File: src/rtl/sdio_cmd_pkg.sv
// sdio_cmd_pkg: shared constants, state encoding and CRC7 step for the SDIO command path
package sdio_cmd_pkg;
  localparam int FRAME_BITS = 48;
  localparam int CRC_BITS = 7;
  localparam logic [CRC_BITS-1:0] CRC7_POLY = 7'h09;
  localparam logic [5:0] LAST_BIT = 6'(FRAME_BITS - 1);
  localparam logic [5:0] CRC_END = 6'(FRAME_BITS - 8);
  localparam int ST_CRC_ERR = 0;
  localparam int ST_END_ERR = 1;
  localparam int ST_DIR_ERR = 2;
  localparam int ST_BUSY = 3;
  typedef enum logic [1:0] {IDLE, SHIFT, DONE} state_t;
  function automatic logic [CRC_BITS-1:0] crc7_step(input logic [CRC_BITS-1:0] c, input logic d);
    return {c[CRC_BITS-2:0], 1'b0} ^ ({CRC_BITS{c[CRC_BITS-1] ^ d}} & CRC7_POLY);
  endfunction
endpackage

File: src/rtl/sdio_crc7.sv
// sdio_crc7: serial CRC7 (x^7+x^3+1), clr zeroes the remainder before an optional same-cycle feed
module sdio_crc7
  import sdio_cmd_pkg::*;
(
  input  logic                clk,
  input  logic                rst,
  input  logic                clr,
  input  logic                en,
  input  logic                din,
  output logic [CRC_BITS-1:0] crc
);
  logic [CRC_BITS-1:0] base;
  assign base = clr ? '0 : crc;
  always_ff @(posedge clk)
    if (rst) crc <= '0;
    else crc <= en ? crc7_step(base, din) : base;
endmodule

File: src/rtl/sdio_cmd_frame_rx.sv
// sdio_cmd_frame_rx: oversampling deframer for 48-bit SDIO host-to-card command tokens
module sdio_cmd_frame_rx
  import sdio_cmd_pkg::*;
#(
  parameter int SYNC_STAGES = 2
) (
  input  logic                clk,
  input  logic                rst,
  input  logic                sd_en,
  input  logic                sd_clk,
  input  logic                cmd_i,
  output logic [7:0]          cmd_o,
  output logic [31:0]         arg_o,
  output logic [CRC_BITS-1:0] crc_o,
  output logic                finsh_o,
  output logic [7:0]          status
);
  logic [SYNC_STAGES-1:0] clk_sync;
  logic [SYNC_STAGES:0]   cmd_sync;
  logic                   clk_d;
  logic                   strobe;
  logic                   cmd_s;
  logic                   shift;
  logic                   load;
  state_t                 state;
  state_t                 state_n;
  logic [5:0]             bitcnt;
  logic [FRAME_BITS-2:0]  sr;
  logic [FRAME_BITS-1:0]  frame;
  logic [2:0]             err;
  logic [3:0]             frame_cnt;
  logic [CRC_BITS-1:0]    crc;
  assign strobe = clk_sync[SYNC_STAGES-1] & ~clk_d;
  assign cmd_s = cmd_sync[SYNC_STAGES];
  assign frame = {sr, cmd_s};
  assign finsh_o = state == DONE;
  assign status = {frame_cnt, state != IDLE, err};
  always_comb begin
    state_n = !sd_en ? IDLE :
              state == IDLE ? (strobe && !cmd_s ? SHIFT : IDLE) :
              state == SHIFT ? (strobe && bitcnt == LAST_BIT ? DONE : SHIFT) : IDLE;
    shift = strobe && state_n != IDLE;
    load = state == SHIFT && state_n == DONE;
  end
  sdio_crc7 u_crc (
    .clk(clk),
    .rst(rst),
    .clr(state == IDLE),
    .en (shift && bitcnt < CRC_END),
    .din(cmd_s),
    .crc(crc)
  );
  always_ff @(posedge clk)
    if (rst) begin
      clk_sync <= '1;
      cmd_sync <= '1;
      clk_d <= 1'b1;
    end else begin
      clk_sync <= {clk_sync[SYNC_STAGES-2:0], sd_clk};
      cmd_sync <= {cmd_sync[SYNC_STAGES-1:0], cmd_i};
      clk_d <= clk_sync[SYNC_STAGES-1];
    end
  always_ff @(posedge clk)
    if (rst) begin
      state <= IDLE;
      bitcnt <= '0;
      sr <= '0;
      cmd_o <= '0;
      arg_o <= '0;
      crc_o <= '0;
      err <= '0;
      frame_cnt <= '0;
    end else begin
      state <= state_n;
      bitcnt <= state_n == IDLE ? '0 : bitcnt + {5'd0, shift};
      if (shift) sr <= frame[FRAME_BITS-2:0];
      if (load) begin
        cmd_o <= frame[47:40];
        arg_o <= frame[39:8];
        crc_o <= frame[7:1];
        err[ST_CRC_ERR] <= crc != frame[7:1];
        err[ST_END_ERR] <= !frame[0];
        err[ST_DIR_ERR] <= !frame[46];
        frame_cnt <= frame_cnt + 4'd1;
      end
    end
endmodule

File: config.mk
export PLATFORM = ihp-sg13g2
export DESIGN_NAME = sdio_cmd_frame_rx
export DESIGN_NICKNAME = d
export VERILOG_FILES = /design/src/rtl/sdio_cmd_pkg.sv /design/src/rtl/sdio_crc7.sv /design/src/rtl/sdio_cmd_frame_rx.sv
export SDC_FILE = /design/constraint.sdc
export NUM_CORES = 1
export LEC_CHECK = 0
export ABC_CLOCK_PERIOD_IN_PS = 1000
export BUFFER_PORTS_ARGS = -buffer_cell sg13g2_buf_4
export CAP_MARGIN = 20
export CORE_MARGIN = 20
export CORE_UTILIZATION = 54
export CTS_BUF_LIST = sg13g2_buf_2 sg13g2_buf_4 sg13g2_buf_8
export CTS_CLUSTER_DIAMETER = 40
export CTS_CLUSTER_SIZE = 5
export DETAILED_ROUTE_END_ITERATION = 6
export PLACE_DENSITY = 0.84
export SLEW_MARGIN = 20
export SYNTH_ARGS = -nofsm -noshare
export SYNTH_HDL_FRONTEND = slang
export SYNTH_SLANG_ARGS = --single-unit
File: constraint.sdc
create_clock -name clk -period 1 [get_ports clk]
set_input_delay 0.1 -clock clk [delete_from_list [all_inputs] [get_ports clk]]
set_output_delay 0.1 -clock clk [all_outputs]
set_load 0.005 [all_outputs]
==> run metrics <==
fin util=84.3%; TritonRoute pass-1 iters=5; WL Metal4=3.28 mm; CP endpoint kind=flop; LEAKAGE=346 nW; Ant. Diodes=0; max-fanout violation count=1; FF-to-FF Start=bitcnt[0]; clock sink total=122; Power Dens Cells=708 mW/mm^2; post-route cell area=0.0152 sq mm; Pwr Total=0.0108 W; IO buf count=60; Starting Density=56.0%; vias per cell=6.15; most common cell after layout, fill and taps aside=nand2_2; Yosys reg bits=122; WL Metal2=14.9 mm; fin crit share=124%; Startpoint Class=flop; yosys warns=1; worst reg-to-reg setup slack=-0.24 ns; CP max FO=8; failing checks=fanout limit, setup timing; reg2reg end=arg_o[7]; Switch Pwr=0.00173 W; global route total overflow=0; drt drc=0; initial antenna violation count=0; Hold Path End=bitcnt[5]; die area=0.0312 sq mm; TritonCTS Buffers=49; largest net degree at the start of global routing=17; layout overhead on the synthesized area=50.6%; commonest non-fill, non-tap cells in the layout=nand2_2, tiehi, dfrbpq_1, buf_4, a21oi_2; sequential power share=61.2%; Die W=177 um; net switching fraction of the power=16.1%; Hold Vio Cnt, Final=0; wire length per cell=32.3 um; dominant synthesized flop cell=dfrbpq_1; Metal3 WL=9.66 mm; register area share after synthesis=59.2%; detailed-placement wirelength estimate=13.6 mm; Core Footprint=0.0180 sq mm; Clock Skews=0.0225 ns; first-pass GRT wire length=38.1 mm; Final setup violation count=118; Critical Path RT=1.29 ns; mapped cell area=0.0101 sq mm; Die H=177 um; vias in the first global route=5207; CTS Root Cell=buf_4; R2R depth=7; FP Rows=35; synth unique cells=30; Synth Instances=556; status=finished with violations; Final ANT Viol Nets=0; unrepaired setup endpoints after global routing=true; critical path data arrival time=1.52 ns; Final Critical Period=1.24 ns; final hold slack=0.178 ns; CTS H-Tree Depth=5; Worst-Skew Late Latency=0.43 ns; TritonCTS clock tree=done; Hold Path Stages=6; clock transition at the registers of the reported paths=0.04 ns; Post-DP Area=0.0123 sq mm; WL final=27.9 mm; Fill cells=489; worst setup margin=-0.238 ns; highest metal used=Metal5; GP Congestion=0.511; nets@finish=863; CP Class=reg2reg; Worst Tran Pin Value=0.271 ns; clock buffer depth=3; All-Layer GR Usage=10.9%; Mean Syn Cell Area=18.2 sq um; maximum vdd drop=0.0123 V; io pins=61; Setup WS pre-CTS=-0.197 ns; fmax=808 MHz; Gate power share=2.1%; Vias=5305; maxcap violations=0; Final Max Tran Viols=0; TAP cells=0; Clock power frac=36.8%; max_slew headroom=89.2%; Min-Delay Path Class=in2reg; cell-internal power=0.00902 W; hold wc startpoint=sd_en; DR iter-0 viols=480; share of cells above drive strength 1=50.9%
-- final cells by class --
type	count	area, sq um	share of cell area (%)
timing repair buffer	173	2960	19.5
clock inverter	6	32.7	0.215
clock buffer	49	856	5.63
sequential	122	5990	39.4
tie	122	885	5.82
inverter	6	32.7	0.215
multi-input combinational	384	4440	29.2
-- flip-flops by register name (all words and copies together) (netlist names) --
signal,flops
clk_d,1
state,2
cmd_o,8
err,3
bitcnt,6
frame_cnt,4
crc_o,7
sr,47
arg_o,32
u_crc.crc,7
clk_sync,2
cmd_sync,3
-- what timing repair did --
action                                  4_1_cts  5_1_grt
hold buffers                                  3        0
gates resized for setup                     195       80
pin swaps                                    58       49
endpoints found under the setup margin      118      118
setup buffers                                29        8
hold endpoints to repair                     15        0
-- metal layers --
| layer | track usage [%] | vias to the layer above |
|---|---|---|
| Metal2 | 31.2 | 2528 |
| Metal4 | 1.33 | 8 |
| Metal5 | 0 | - |
| Metal3 | 13.6 | 370 |
| Metal1 | - | 2399 |
-- synthesized netlist by cell type, types with 8 or more instances --
library cell | count | area (sq um)
o21ai_1 | 9 | 81.6
xnor2_1 | 12 | 174
dfrbpq_1 | 122 | 5980
a21oi_2 | 10 | 145
or2_1 | 8 | 72.6
nand2_1 | 184 | 1340
buf_2 | 9 | 81.6
buf_1 | 20 | 145
a21oi_1 | 91 | 826
nand2_2 | 11 | 120
mux2_1 | 8 | 145
-- power groups by stage --
| stage | logic, W | registers [W] | clock network, W |
|---|---|---|---|
| after global routing | 0.000238 | 0.00658 | 0.00420 |
| after global placement | 0.000143 | 0.00665 | 0 |
| after detailed placement | 0.000146 | 0.00665 | 0 |
| after floorplan | 0.0000951 | 0.00665 | 0 |
| final | 0.000221 | 0.00658 | 0.00396 |
| after CTS | 0.000174 | 0.00658 | 0.00385 |
-- through the flow --
step / std cells / TNS, ns
floorplan: 677 / -1.36
global placement: 772 / -7.76
detailed placement: 772 / -13.38
CTS: 857 / -8.86
global route: 862 / -24.83
finish: 862 / -19.19
-- worst max-delay path, cell delays in order (launching register included) --
cell and delay, ns:
dfrbpq_2 0.20, nand4_1 0.16, buf_2 0.13, or4_1 0.27, buf_8 0.14, buf_16 0.09, nand2_2 0.05, a21oi_2 0.06
-- worst max-delay path by stage --
stage / slack, ns / startpoint / endpoint / cells past startpoint
6_report: -0.24 / bitcnt[0] / arg_o[7] / 7
3_3_place_gp: -0.14 / bitcnt[1] / err[2] / 6
5_1_grt: -0.32 / clk_d / bitcnt[0] / 7
3_5_place_dp: -0.20 / bitcnt[2] / arg_o[11] / 6
2_1_floorplan: -0.05 / bitcnt[0] / cmd_o[2] / 8
4_1_cts: -0.12 / bitcnt[4] / frame_cnt[0] / 7
-- cells by family (layout without fill, tap and decap cells) --
logic type | count (synthesis) | after routing | synth area share (%)
simple gates | 253 | 253 | 20.1
flops | 122 | 122 | 59.2
compound gates | 110 | 110 | 10.4
buf+inv | 49 | 234 | 6.90
xor+xnor | 13 | 13 | 1.87
mux | 8 | 8 | 1.44
other cells | 1 | 122 | 0.0719
(Power assumes the default switching activity.)
